===== src/rtl/seg7_scan_if.sv =====
`default_nettype none
// ============================================================================
// Module   : seg7_scan_if
// Brief    : Scan-line inputs and decoded-frame outputs of the 7-seg scan decoder.
// Revision : 1.0
// ============================================================================
interface seg7_scan_if #(
  parameter int DIGITS = 8
);
  logic                  dec_en;
  logic [6:0]            dec_cc;
  logic [DIGITS-1:0]     dec_an;
  logic [4*DIGITS-1:0]   dec_digits;
  logic [DIGITS-1:0]     dec_blank;
  logic                  dec_frame_stb;
  logic                  dec_frame_valid;
  logic                  dec_err;

  modport master (
    output dec_en, dec_cc, dec_an,
    input  dec_digits, dec_blank, dec_frame_stb, dec_frame_valid, dec_err
  );

  modport slave (
    input  dec_en, dec_cc, dec_an,
    output dec_digits, dec_blank, dec_frame_stb, dec_frame_valid, dec_err
  );
endinterface
`default_nettype wire


===== src/rtl/seg7_scan_decoder.sv =====
`default_nettype none
// ============================================================================
// Module   : seg7_scan_decoder
// Brief    : Samples active-low 7-seg scan lines, decodes digits, publishes frames.
// Revision : 1.0
// ============================================================================
module seg7_scan_decoder #(
  parameter int DIGITS  = 8,
  parameter int SETTLE  = 4,
  parameter int TIMEOUT = 65536
) (
  input  logic       sys_clk,
  input  logic       dec_rst,
  seg7_scan_if.slave bus
);
  localparam int SW = $clog2(SETTLE + 1);
  localparam int TW = $clog2(TIMEOUT + 1);
  localparam int IW = (DIGITS > 1) ? $clog2(DIGITS) : 1;
  localparam logic [SW-1:0]     C_SETTLE  = SW'(SETTLE);
  localparam logic [TW-1:0]     C_TIMEOUT = TW'(TIMEOUT);
  localparam logic [TW-1:0]     C_TMO_M1  = TW'(TIMEOUT - 1);
  localparam logic [DIGITS-1:0] C_ONE     = DIGITS'(1);

  typedef enum logic [0:0] {
    SETTLING = 1'b0,
    HOLD     = 1'b1
  } state_t;

  state_t                 r_state;
  logic [6:0]             r_cc;
  logic [DIGITS-1:0]      r_an;
  logic [SW-1:0]          r_settle;
  logic [TW-1:0]          r_tmo;
  logic [DIGITS-1:0]      r_seen;
  logic [DIGITS-1:0][3:0] r_shadow;
  logic [DIGITS-1:0]      r_shadow_blank;
  logic [4*DIGITS-1:0]    r_digits;
  logic [DIGITS-1:0]      r_blank;
  logic                   r_stb;
  logic                   r_valid;
  logic                   r_err;

  logic [DIGITS-1:0]      w_an_low;
  logic                   w_any;
  logic                   w_multi;
  logic [IW-1:0]          w_idx;
  logic [3:0]             w_nib;
  logic                   w_legal;
  logic                   w_is_blank;
  logic                   w_changing;
  logic                   w_eval;
  logic                   w_capture;
  logic [DIGITS-1:0]      w_cap_mask;
  logic                   w_all_seen;

  assign w_an_low   = ~r_an;
  assign w_any      = |w_an_low;
  assign w_multi    = (w_an_low & (w_an_low - C_ONE)) != '0;
  // Compares the value about to be registered, so the counter restarts on the edge R changes.
  assign w_changing = (bus.dec_cc != r_cc) || (bus.dec_an != r_an);
  assign w_eval     = bus.dec_en && (r_state == SETTLING) && (r_settle == C_SETTLE);
  assign w_capture  = w_eval && w_any && !w_multi;
  assign w_cap_mask = w_capture ? (C_ONE << w_idx) : '0;
  assign w_all_seen = (r_seen == '1);

  always_comb begin
    w_idx = '0;
    for (int i = 0; i < DIGITS; i++) begin
      if (w_an_low[i]) w_idx = IW'(i);
    end
  end

  always_comb begin
    w_nib      = 4'h0;
    w_legal    = 1'b1;
    w_is_blank = 1'b0;
    case (r_cc)
      7'h40: w_nib = 4'h0;
      7'h79: w_nib = 4'h1;
      7'h24: w_nib = 4'h2;
      7'h30: w_nib = 4'h3;
      7'h19: w_nib = 4'h4;
      7'h12: w_nib = 4'h5;
      7'h02: w_nib = 4'h6;
      7'h78: w_nib = 4'h7;
      7'h00: w_nib = 4'h8;
      7'h10: w_nib = 4'h9;
      7'h08: w_nib = 4'hA;
      7'h03: w_nib = 4'hB;
      7'h46: w_nib = 4'hC;
      7'h21: w_nib = 4'hD;
      7'h06: w_nib = 4'hE;
      7'h0E: w_nib = 4'hF;
      7'h7F: w_is_blank = 1'b1;
      default: w_legal = 1'b0;
    endcase
  end

  always_ff @(posedge sys_clk) begin
    if (dec_rst) begin
      r_state        <= SETTLING;
      r_cc           <= '1;
      r_an           <= '1;
      r_settle       <= '0;
      r_tmo          <= '0;
      r_seen         <= '0;
      r_shadow       <= '0;
      r_shadow_blank <= '1;
      r_digits       <= '0;
      r_blank        <= '1;
      r_stb          <= 1'b0;
      r_valid        <= 1'b0;
      r_err          <= 1'b0;
    end else begin
      r_cc  <= bus.dec_cc;
      r_an  <= bus.dec_an;
      r_stb <= 1'b0;
      r_err <= 1'b0;
      if (!bus.dec_en) begin
        r_state  <= SETTLING;
        r_settle <= '0;
        r_seen   <= '0;
      end else begin
        if (w_changing)
          r_settle <= '0;
        else if (r_settle != C_SETTLE)
          r_settle <= r_settle + SW'(1);

        case (r_state)
          SETTLING: if (r_settle == C_SETTLE) r_state <= HOLD;
          HOLD:     if (r_settle != C_SETTLE) r_state <= SETTLING;
          default:  r_state <= SETTLING;
        endcase

        if (w_eval && (w_multi || (w_any && !w_legal)))
          r_err <= 1'b1;

        if (w_capture) begin
          r_shadow[w_idx]       <= w_legal ? w_nib : 4'h0;
          r_shadow_blank[w_idx] <= w_is_blank || !w_legal;
        end

        // Publish uses the pre-update shadow; a same-cycle capture belongs to the next frame.
        if (w_all_seen) begin
          r_digits <= r_shadow;
          r_blank  <= r_shadow_blank;
          r_stb    <= 1'b1;
          r_valid  <= 1'b1;
          r_seen   <= w_cap_mask;
          r_tmo    <= '0;
        end else begin
          r_seen <= r_seen | w_cap_mask;
          if (w_capture) begin
            r_tmo <= '0;
          end else if (r_tmo != C_TIMEOUT) begin
            r_tmo <= r_tmo + TW'(1);
            if (r_tmo == C_TMO_M1) r_valid <= 1'b0;
          end
        end
      end
    end
  end

  assign bus.dec_digits      = r_digits;
  assign bus.dec_blank       = r_blank;
  assign bus.dec_frame_stb   = r_stb;
  assign bus.dec_frame_valid = r_valid;
  assign bus.dec_err         = r_err;
endmodule
`default_nettype wire

===== src/flat_wrapper.sv =====
// flat-port wrapper written by rule: the top's interface ports become plain ports
module seg7_scan_decoder_flat 
#(
  parameter int DIGITS  = 8,
  parameter int SETTLE  = 4,
  parameter int TIMEOUT = 65536
)
  (sys_clk, dec_rst, bus_dec_en, bus_dec_cc, bus_dec_an, bus_dec_digits, bus_dec_blank, bus_dec_frame_stb, bus_dec_frame_valid, bus_dec_err);
  seg7_scan_if #(.DIGITS(DIGITS)) bus_i ();
  input  logic sys_clk;
  input  logic dec_rst;
  input wire logic [$bits(bus_i.dec_en)-1:0] bus_dec_en;
  input wire logic [$bits(bus_i.dec_cc)-1:0] bus_dec_cc;
  input wire logic [$bits(bus_i.dec_an)-1:0] bus_dec_an;
  output wire logic [$bits(bus_i.dec_digits)-1:0] bus_dec_digits;
  output wire logic [$bits(bus_i.dec_blank)-1:0] bus_dec_blank;
  output wire logic [$bits(bus_i.dec_frame_stb)-1:0] bus_dec_frame_stb;
  output wire logic [$bits(bus_i.dec_frame_valid)-1:0] bus_dec_frame_valid;
  output wire logic [$bits(bus_i.dec_err)-1:0] bus_dec_err;
  assign bus_i.dec_en = bus_dec_en;
  assign bus_i.dec_cc = bus_dec_cc;
  assign bus_i.dec_an = bus_dec_an;
  assign bus_dec_digits = bus_i.dec_digits;
  assign bus_dec_blank = bus_i.dec_blank;
  assign bus_dec_frame_stb = bus_i.dec_frame_stb;
  assign bus_dec_frame_valid = bus_i.dec_frame_valid;
  assign bus_dec_err = bus_i.dec_err;
  seg7_scan_decoder #(.DIGITS(DIGITS), .SETTLE(SETTLE), .TIMEOUT(TIMEOUT)) u_core (.sys_clk(sys_clk), .dec_rst(dec_rst), .bus(bus_i));
endmodule

===== config.mk =====
export PLATFORM = ihp-sg13g2
export DESIGN_NAME = seg7_scan_decoder_flat
export DESIGN_NICKNAME = d
export VERILOG_FILES = /design/src/rtl/seg7_scan_if.sv /design/src/rtl/seg7_scan_decoder.sv /design/src/flat_wrapper.sv
export SDC_FILE = /design/constraint.sdc
export NUM_CORES = 1
export LEC_CHECK = 0
export ABC_CLOCK_PERIOD_IN_PS = 1400
export BUFFER_PORTS_ARGS = -buffer_cell sg13g2_buf_2
export CAP_MARGIN = 20
export CORE_MARGIN = 25
export CORE_UTILIZATION = 40
export DETAILED_ROUTE_END_ITERATION = 8
export MAX_ROUTING_LAYER = Metal4
export PLACE_DENSITY = 0.68
export SETUP_SLACK_MARGIN = 0.02
export SKIP_CTS_REPAIR_TIMING = 1
export SYNTH_ARGS = -nofsm -noshare
export SYNTH_HDL_FRONTEND = slang
export SYNTH_SLANG_ARGS = --single-unit

===== constraint.sdc =====
create_clock -name sys_clk -period 1.4 [get_ports sys_clk]
set_input_delay 0.07 -clock sys_clk [delete_from_list [all_inputs] [get_ports sys_clk]]
set_output_delay 0.07 -clock sys_clk [all_outputs]
set_load 0.01 [all_outputs]

==> summary.txt, run 1 <==
Run status
  • Outcome: finished with violations
  • Failing checks: fanout limit

Worst hold path
  • Hold WC Path Type: primary input to register
  • Hold depth: 3
  • Hold path endpoint: u_core.r_state
  • Hold path startpoint: bus_dec_en

Routing
  • Routed Antenna Nets: 0
  • Drt first pass iters: 4
  • Wirelength per Cell: 20.9 um
  • Via density per instance: 5.24
  • Via Count: 5387
  • Wire length on Metal4: 244 um
  • Initial DRC Count: 249
  • Wire length on Metal2: 11700 um
  • WL Metal3: 9650 um
  • DRT Wirelength: 21500 um
  • Drc violations: 0

STA
  • RSZ-0062 raised after global routing: true
  • Clock Skews: 0.0102 ns
  • Worst setup margin: 0.00504 ns
  • Final slew viol count: 0
  • Max-fanout violation count: 1
  • Tcrit/Tclk final: 99.6%
  • Slew @ Worst Pin: 0.238 ns
  • Peak Freq: 717 MHz
  • Final Hold Fails: 0
  • Minimum clock period: 1.39 ns
  • Setup Viol. Count Final: 0
  • Rel. slew slack: 90.5%

Logic synthesis
  • Post-Synthesis Cell Area: 11500 um^2
  • Distinct cells, synth: 30
  • Syn Inst Count: 706
  • Seq/Total Area, Yosys: 54.3%
  • Seq cells post-synth: 127
  • Biggest area consumer among synthesized cells: dfrbpq_1
  • Leading cell types by count after synthesis: dfrbpq_1 (127), nand2_1 (118), a21oi_1 (72), nor2_1 (46), buf_1 (45)
  • Syn avg cell area: 16.2 um^2
  • Count leader, synth: dfrbpq_1
  • Predominant post-synthesis flop cell: dfrbpq_1
  • Ys Warns: 1
  • Area contributors post-synth: dfrbpq_1 (54%), nand2_1 (7.5%), a21oi_1 (5.7%)
  • Share of the synthesized area in the top cell type: 54.3%

Floorplan
  • Tapcells: 0
  • Die Y-Extent: 219 um
  • I/O pin total: 61
  • CORE AREA: 28000 um^2
  • Row count: 44
  • Die Span X: 219 um
  • Starting density of the core: 40.9%
  • Die Area: 48100 um^2

Clock tree
  • CTS tree: done
  • CTS Buf Count: 49
  • CTS max path bufs: 3
  • Clock Latency Late Sink: 0.37 ns
  • # H-tree levels: 5
  • Sink Count: 127
  • Clock Pin Slew Worst Setup and Hold Paths: 0.02 ns
  • CTS root buf: buf_8

Finish
  • Core Util, Final: 55.0%
  • Area grow syn2layout: 34.5%
  • Layout Nets: 1048
  • Post-route insts no fill: 1029
  • Diodes inserted: 0
  • Share of post-route cells with drive strength above 1: 15.9%
  • Design Area, Final: 15400 um^2

Placed design
  • DP Area: 13200 um^2
  • Hpwl dp: 15800 um
  • Place WS: -0.0256 ns
  • PortBufs: 60
  • Final GP Congestion: 0.634
  • Cells after DPL: 939

Run
  • Max Cap Viol: 0

Global route
  • Metal2 usage in global routing: 14.5%
  • Antenna violations before repair: 0
  • First-pass GRT wire length: 33400 um
  • Aggregate global routing overflow: 0
  • Vias in the first global route: 5416
  • Metal4 Use GR: 0%
  • Metal3 usage: 9.84%
  • Largest net degree at the start of global routing: 17
  • Layer with the highest usage: Metal2
  • Tot GR Track Use: 8.27%

Power and ir drop
  • PwrDens: 646 nW/um^2
  • VDD IR max: 18600 uV
  • Lkg Pwr: 0.880 uW

Critical path
  • Startpoint Class: register
  • Reg2reg path depth: 8
  • CP endpoint kind: register
  • RR Startpoint: u_core.r_an[2]
  • CP required: 1.65 ns
  • Crit path DAT: 1.64 ns
  • Critical Path Fanout Max: 7
  • Reg-to-Reg End: u_core.r_tmo[1]
  • Internal reg-to-reg setup slack: 0.005 ns
  • Critical path class: register to register
## worst max-delay path: stages, from the launching register on
cell and delay [ns]:
dfrbpq_2 0.19, or2_1 0.12, a221oi_1 0.23, nor4_2 0.10, or4_1 0.24, buf_8 0.11, buf_8 0.08, o21ai_1 0.09
a21o_1 0.12
## worst max path at each step
stage                                from                to  cells after the start  slack, ns
final                      u_core.r_an[2]   u_core.r_tmo[1]                      8      0.005
after global routing       u_core.r_an[2]   u_core.r_tmo[4]                      8      -0.08
after CTS                  u_core.r_an[3]   u_core.r_tmo[9]                      7      -0.04
after detailed placement   u_core.r_an[2]   u_core.r_tmo[9]                      7      -0.03
after global placement    u_core.r_tmo[1]  u_core.r_tmo[13]                      7     -0.005
after floorplan            u_core.r_an[7]   u_core.r_tmo[9]                     11      -0.02
## final cells by class
cell class                      count  area [um^2]
Inverter                           17         92.5
Tie cell                          127          922
Clock buffer                       49         1500
Fill cell                        1570        12600
Sequential cell                   127         6230
Multi-Input combinational cell    501         4690
Clock inverter                      1         5.44
Timing Repair Buffer              207         1970
## layout by cell type (no fill, tap or decap), types with 11 or more instances in the layout
cell type	instances
nor3_1	35
nand2_1	118
tiehi	127
dfrbpq_1	120
and2_1	15
nand2b_1	16
buf_8	38
o21ai_1	35
buf_1	100
nand4_1	11
inv_1	18
nor4_1	12
or2_1	29
a21oi_1	70
xor2_1	17
nor2b_1	20
a21o_1	15
dlygate4sd3_1	16
buf_16	17
nor2_1	42
buf_2	76
nand3_1	20
## registers in the layout, indices dropped and copies added, names as in the netlist
name and flops:
u_core.r_state 1, u_core.bus.dec_frame_stb 1, u_core.bus.dec_digits 32, u_core.r_cc 7
u_core.bus.dec_err 1, u_core.r_seen 8, u_core.r_an 8, u_core.r_tmo 17
u_core.r_shadow 32, u_core.bus.dec_blank 8, u_core.r_settle 3, u_core.bus.dec_frame_valid 1
u_core.r_shadow_blank 8
## cells by family (layout without fill, tap and decap cells)
family | after synthesis | in the layout | synth area share [%]
and+or+nand+nor | 346 | 346 | 25.9
xor gates and xnor gates | 23 | 23 | 2.91
other | 1 | 127 | 0.0633
muxes | 1 | 1 | 0.158
AOI/OAI and AO/OA | 131 | 131 | 11.1
buffers and inverters | 77 | 274 | 5.62
DFF | 127 | 127 | 54.3
## through the flow
step,setup TNS (ns),total power [uW],hold WS (ns)
2_1_floorplan,-0.0888,5110,0.175
3_3_place_gp,-0.0116,5180,0.251
3_5_place_dp,-0.0910,5180,0.251
4_1_cts,-0.184,9960,-0.138
5_1_grt,-0.523,10200,0.0396
6_report,0,9960,0.0279
## where the power goes
part | total, uW | internal [uW] | switching (uW)
logic | 334 | 145 | 188
registers | 4870 | 4850 | 21.7
clock network | 4760 | 3380 | 1370
total | 9960 | 8380 | 1580
## metal layers
metal,share of wire [%],up-vias
Metal1,-,2998
Metal3,45,57
Metal5,0,-
Metal4,1.1,0
Metal2,54,2332
Power figures use the tool's default switching activity.
==> run 2: changes to the inputs <==
--- a/config.mk
+++ b/config.mk
@@ -8,11 +8,12 @@
 export ABC_CLOCK_PERIOD_IN_PS = 1400
 export BUFFER_PORTS_ARGS = -buffer_cell sg13g2_buf_2
 export CAP_MARGIN = 20
+export CELL_PAD_IN_SITES_DETAIL_PLACEMENT = 0
+export CELL_PAD_IN_SITES_GLOBAL_PLACEMENT = 1
 export CORE_MARGIN = 25
 export CORE_UTILIZATION = 40
 export DETAILED_ROUTE_END_ITERATION = 8
-export MAX_ROUTING_LAYER = Metal4
-export PLACE_DENSITY = 0.68
+export PLACE_DENSITY = 0.8
 export SETUP_SLACK_MARGIN = 0.02
 export SKIP_CTS_REPAIR_TIMING = 1
 export SYNTH_ARGS = -nofsm -noshare
==> summary.txt, run 2 (synthesis gave the netlist of run 1 again) <==
STA
  • Worst setup margin: -0.0515 ns (was 0.00504 ns)
  • Clock Skews: 0.0223 ns (was 0.0102 ns)
  • Tcrit/Tclk final: 104% (was 99.6%)
  • Final Hold Fails: 0 (unchanged)
  • Setup Viol. Count Final: 9 (was 0)
  • TNS Setup: -0.317 ns (was 0 ns)
  • Final slew viol count: 0 (unchanged)
  • Slew @ Worst Pin: 0.268 ns (was 0.238 ns)
  • Max-fanout violation count: 1 (unchanged)
  • RSZ-0062 raised after global routing: true (unchanged)
  • Minimum clock period: 1.45 ns (was 1.39 ns)
  • Peak Freq: 689 MHz (was 717 MHz)
  • Rel. slew slack: 89.3% (was 90.5%)

Run status
  • Outcome: finished with violations (unchanged)
  • Failing checks: fanout limit, setup timing (was fanout limit)

Critical path
  • Startpoint Class: register (unchanged)
  • Critical Path Fanout Max: 6 (was 7)
  • Critical path class: register to register (unchanged)
  • Internal reg-to-reg setup slack: -0.05 ns (was 0.005 ns)
  • RR Startpoint: u_core.r_an[5] (was u_core.r_an[2])
  • Reg-to-Reg End: u_core.r_tmo[2] (was u_core.r_tmo[1])
  • CP required: 1.66 ns (was 1.65 ns)
  • Crit path DAT: 1.71 ns (was 1.64 ns)
  • CP endpoint kind: register (unchanged)
  • CP Launch Point: u_core.r_an[5] (was u_core.r_an[2])
  • Reg2reg path depth: 8 (unchanged)

Finish
  • Area grow syn2layout: 36.9% (was 34.5%)
  • Most frequent cells in the layout: tiehi (127), dfrbpq_1 (119), nand2_1 (110), buf_1 (99), buf_2 (86) (was tiehi (127), dfrbpq_1 (120), nand2_1 (118), buf_1 (100), buf_2 (76))
  • Diodes inserted: 0 (unchanged)
  • Commonest non-fill, non-tap cell in the layout: tiehi (unchanged)
  • Fillcell total: 1536 (was 1570)
  • Layout Nets: 1059 (was 1048)
  • Share of post-route cells with drive strength above 1: 19.9% (was 15.9%)

Floorplan
  • Die Span X: 219 um (unchanged)
  • Die Y-Extent: 219 um (unchanged)
  • I/O pin total: 61 (unchanged)
  • Starting density of the core: 40.9% (unchanged)
  • Tapcells: 0 (unchanged)
  • CORE AREA: 28000 um^2 (unchanged)
  • Die Area: 48100 um^2 (unchanged)
  • Row count: 44 (unchanged)

Worst hold path
  • Hold path endpoint: u_core.r_cc[5] (was u_core.r_state)
  • Hold depth: 3 (unchanged)
  • Hold WC Path Type: primary input to register (unchanged)
  • Hold path startpoint: bus_dec_cc[5] (was bus_dec_en)

Global route
  • Antenna violations before repair: 0 (unchanged)
  • Vias in the first global route: 5574 (was 5416)
  • Aggregate global routing overflow: 0 (unchanged)
  • Tot GR Track Use: 6.07% (was 8.27%)
  • Largest net degree at the start of global routing: 17 (unchanged)
  • First-pass GRT wire length: 33900 um (was 33400 um)

Clock tree
  • CTS tree: done (unchanged)
  • # H-tree levels: 5 (unchanged)
  • CTS Buf Count: 49 (unchanged)
  • Sink Count: 127 (unchanged)
  • CTS max path bufs: 3 (unchanged)
  • Clock Latency Late Sink: 0.38 ns (was 0.37 ns)
  • CTS root buf: buf_8 (unchanged)
  • Clock Pin Slew Worst Setup and Hold Paths: 0.02 ns (about the same)

Routing
  • Via Count: 5538 (was 5387)
  • Drc violations: 0 (unchanged)
  • Wirelength per Cell: 21.4 um (was 20.9 um)
  • Routed Antenna Nets: 0 (unchanged)
  • Via density per instance: 5.33 (was 5.24)
  • Initial DRC Count: 261 (was 249)
  • Drt first pass iters: 6 (was 4)
  • DRT Wirelength: 22300 um (was 21500 um)

Placed design
  • Hpwl dp: 16400 um (was 15800 um)
  • PortBufs: 60 (unchanged)
  • Final GP Congestion: 0.497 (was 0.634)

Power and ir drop
  • Lkg Pwr: 0.869 uW (was 0.880 uW)
  • PwrDens: 634 nW/um^2 (was 646 nW/um^2)
  • VDD IR max: 8870 uV (was 18600 uV)
  • Power, Total: 9940 uW (was 9960 uW)

Run
  • Max Cap Viol: 0 (unchanged)
run 2: cell count changes in the layout (fill, tap and decap cells not counted), moves of 6 or more:
cell / previous run / this run
a21oi_1: 70 / 64
buf_2: 76 / 86
a21oi_2: 2 / 8
nand2_1: 118 / 110
nand2_2: 0 / 8
run 2: area by class of cell:
cell class	instances	area, um^2	share of cell area [%]
multi-input combinational	501	4840	30.9
timing repair buffer	218	2080	13.3
tie	127	922	5.88
sequential	127	6240	39.8
clock inverter	1	5.44	0.0347
clock buffer	49	1500	9.59
inverter	17	94.3	0.601
run 2: power by group:
part / internal, uW / switching [uW] / total [uW]
Clock: 3380 / 1340 / 4730
Sequential: 4850 / 19.5 / 4870
Combinational: 149 / 195 / 344
Total: 8380 / 1560 / 9940
run 2: worst max path at each step:
stage	end	slack, ns	cells after the start
floorplan	u_core.r_tmo[9]	-0.02	11
global placement	u_core.r_shadow[20]	-0.006	6
detailed placement	u_core.r_shadow[8]	-0.04	7
CTS	u_core.r_shadow[8]	-0.07	7
global route	u_core.r_tmo[1]	-0.14	8
finish	u_core.r_tmo[2]	-0.05	8
run 2: per-layer routing:
metal	wire length [um]	GRT usage (%)	vias up
Metal2	12100	14.9	2432
Metal4	395	0.00915	2
Metal1	-	-	3023
Metal5	13	0	-
Metal3	9790	9.90	81
run 2: worst max-delay path: stages (launching register included):
cell	delay, ns
dfrbpq_2	0.20
or2_1	0.11
a221oi_1	0.23
nor4_2	0.11
or4_1	0.27
buf_2	0.12
buf_8	0.08
o21ai_1	0.09
a21o_1	0.12
run 2: through the flow:
| step | area [um^2] | hold slack, ns | std cells | utilization [%] | setup slack, ns |
|---|---|---|---|---|---|
| floorplan | 12400 | 0.175 | 832 | - | -0.0197 |
| global placement | 13200 | 0.251 | 942 | 47.2 | -0.00606 |
| detailed placement | 13200 | 0.251 | 942 | 47.2 | -0.0406 |
| CTS | 14700 | -0.147 | 992 | 52.6 | -0.0671 |
| global route | 15700 | 0.163 | 1040 | 56.0 | -0.142 |
| finish | 15700 | 0.234 | 1040 | 56.0 | -0.0515 |
==> run 3: changes to the inputs <==
--- a/config.mk
+++ b/config.mk
@@ -13,6 +13,7 @@
 export CORE_MARGIN = 25
 export CORE_UTILIZATION = 40
 export DETAILED_ROUTE_END_ITERATION = 8
+export MAX_ROUTING_LAYER = Metal4
 export PLACE_DENSITY = 0.8
 export SETUP_SLACK_MARGIN = 0.02
 export SKIP_CTS_REPAIR_TIMING = 1
==> summary.txt, run 3 (synthesis gave the netlist of run 1 again) <==
STA
  • Final slew viol count: 0 (unchanged)
  • Clock Skews: 0.0133 ns (was 0.0223 ns)
  • Worst setup margin: -0.00837 ns (was -0.0515 ns)
  • Peak Freq: 710 MHz (was 689 MHz)
  • Setup Viol. Count Final: 1 (was 9)
  • Minimum clock period: 1.41 ns (was 1.45 ns)
  • Rel. slew slack: 90.4% (was 89.3%)
  • Slew @ Worst Pin: 0.241 ns (was 0.268 ns)
  • Tcrit/Tclk final: 101% (was 104%)
  • Max-fanout violation count: 1 (unchanged)
  • Final Hold Fails: 0 (unchanged)
  • RSZ-0062 raised after global routing: true (unchanged)

Routing
  • Via density per instance: 5.30 (was 5.33)
  • Wirelength per Cell: 21.5 um (was 21.4 um)
  • Drc violations: 0 (unchanged)
  • DRT Wirelength: 22300 um (about the same)
  • Via Count: 5494 (was 5538)
  • Drt first pass iters: 4 (was 6)
  • Initial DRC Count: 252 (was 261)
  • Routed Antenna Nets: 0 (unchanged)

Floorplan
  • Tapcells: 0 (unchanged)
  • Row count: 44 (unchanged)
  • Die Area: 48100 um^2 (unchanged)
  • CORE AREA: 28000 um^2 (unchanged)
  • I/O pin total: 61 (unchanged)
  • Die Span X: 219 um (unchanged)
  • Starting density of the core: 40.9% (unchanged)
  • Die Y-Extent: 219 um (unchanged)

Clock tree
  • CTS max path bufs: 3 (unchanged)
  • CTS root buf: buf_8 (unchanged)
  • # H-tree levels: 5 (unchanged)
  • Clock Latency Late Sink: 0.37 ns (was 0.38 ns)
  • Sink Count: 127 (unchanged)
  • Clock Pin Slew Worst Setup and Hold Paths: 0.03 ns (was 0.02 ns)
  • CTS tree: done (unchanged)
  • CTS Buf Count: 49 (unchanged)

Power and ir drop
  • VDD IR max: 8840 uV (was 8870 uV)
  • Power, Total: 9950 uW (was 9940 uW)
  • Lkg Pwr: 0.866 uW (was 0.869 uW)
  • PwrDens: 629 nW/um^2 (was 634 nW/um^2)

Worst hold path
  • Hold depth: 3 (unchanged)
  • Hold WC Path Type: primary input to register (unchanged)
  • Hold path endpoint: u_core.r_cc[5] (unchanged)
  • Hold path startpoint: bus_dec_cc[5] (unchanged)

Global route
  • Aggregate global routing overflow: 0 (unchanged)
  • Tot GR Track Use: 8.41% (was 6.07%)
  • First-pass GRT wire length: 33900 um (about the same)
  • Largest net degree at the start of global routing: 17 (unchanged)
  • Vias in the first global route: 5637 (was 5574)
  • Antenna violations before repair: 0 (unchanged)

Finish
  • Post-route insts no fill: 1036 (was 1040)
  • Diodes inserted: 0 (unchanged)
  • Commonest non-fill, non-tap cell in the layout: tiehi (unchanged)
  • Layout Nets: 1055 (was 1059)
  • Share of post-route cells with drive strength above 1: 20.8% (was 19.9%)
  • Area grow syn2layout: 37.9% (was 36.9%)
  • Most frequent cells in the layout: tiehi (127), dfrbpq_1 (119), nand2_1 (108), buf_1 (95), buf_2 (82) (was tiehi (127), dfrbpq_1 (119), nand2_1 (110), buf_1 (99), buf_2 (86))
  • Fillcell total: 1526 (was 1536)

Critical path
  • CP required: 1.65 ns (was 1.66 ns)
  • Reg-to-Reg End: u_core.r_shadow_blank[3] (was u_core.r_tmo[2])
  • Internal reg-to-reg setup slack: -0.008 ns (was -0.05 ns)
  • CP Launch Point: u_core.r_an[4] (was u_core.r_an[5])
  • Critical path class: register to register (unchanged)
  • CP endpoint kind: register (unchanged)
  • RR Startpoint: u_core.r_an[4] (was u_core.r_an[5])
  • Critical Path Fanout Max: 6 (unchanged)
  • Startpoint Class: register (unchanged)
  • Reg2reg path depth: 7 (was 8)
  • Crit path DAT: 1.65 ns (was 1.71 ns)

Run status
  • Outcome: finished with violations (unchanged)
  • Failing checks: fanout limit, setup timing (unchanged)

Placed design
  • Final GP Congestion: 0.613 (was 0.497)
  • Hpwl dp: 16400 um (unchanged)
  • PortBufs: 60 (unchanged)
  • Cells after DPL: 942 (unchanged)

Run
  • Max Cap Viol: 0 (unchanged)
==> run 3: cell type report <==
cell class / count / area (um^2) / share of cell area, %
Clock buffer: 49 / 1500 / 9.51
Clock inverter: 1 / 5.44 / 0.0344
Inverter: 17 / 92.5 / 0.585
Multi-Input combinational cell: 501 / 4880 / 30.9
Sequential cell: 127 / 6240 / 39.4
Tie cell: 127 / 922 / 5.83
Timing Repair Buffer: 214 / 2170 / 13.7
==> run 3: worst max path at each step <==
stage | endpoint | slack (ns) | cells after the start
2_1_floorplan | u_core.r_tmo[9] | -0.02 | 11
3_3_place_gp | u_core.r_shadow[20] | -0.006 | 6
3_5_place_dp | u_core.r_shadow[8] | -0.04 | 7
4_1_cts | u_core.r_shadow[8] | -0.07 | 7
5_1_grt | u_core.r_shadow[11] | -0.10 | 8
6_report | u_core.r_shadow_blank[3] | -0.008 | 7
==> run 3: critical path: stages, from the launching register on <==
cell and delay (ns):
dfrbpq_2 0.20, and4_1 0.21, nand4_1 0.18, buf_1 0.12
or4_1 0.21, a21o_2 0.22, a21oi_2 0.08, o21ai_1 0.06
==> run 3: stage by stage <==
step	area [um^2]	TNS (ns)	hold WS, ns	setup WS (ns)	util (%)
global placement	13200	-0.0129	0.251	-0.00606	47.2
CTS	14700	-0.525	-0.147	-0.0671	52.6
detailed placement	13200	-0.133	0.251	-0.0406	47.2
floorplan	12400	-0.0888	0.175	-0.0197	-
finish	15800	-0.00837	0.237	-0.00837	56.4
global route	15800	-2.03	0.192	-0.105	56.4
==> run 3: metal layers <==
layer | wire length (um) | vias to the layer above | share of wire, % | global-route usage, %
Metal1 | - | 3020 | - | -
Metal2 | 12300 | 2401 | 55 | 14.8
Metal3 | 9770 | 73 | 44 | 9.93
Metal4 | 250 | 0 | 1.1 | 0.0641
Metal5 | 0 | - | 0 | -
==> run 3: report_power, final <==
group | total (uW) | switching (uW) | internal [uW]
sequential | 4870 | 19.3 | 4850
combinational | 354 | 197 | 158
clock | 4720 | 1340 | 3380
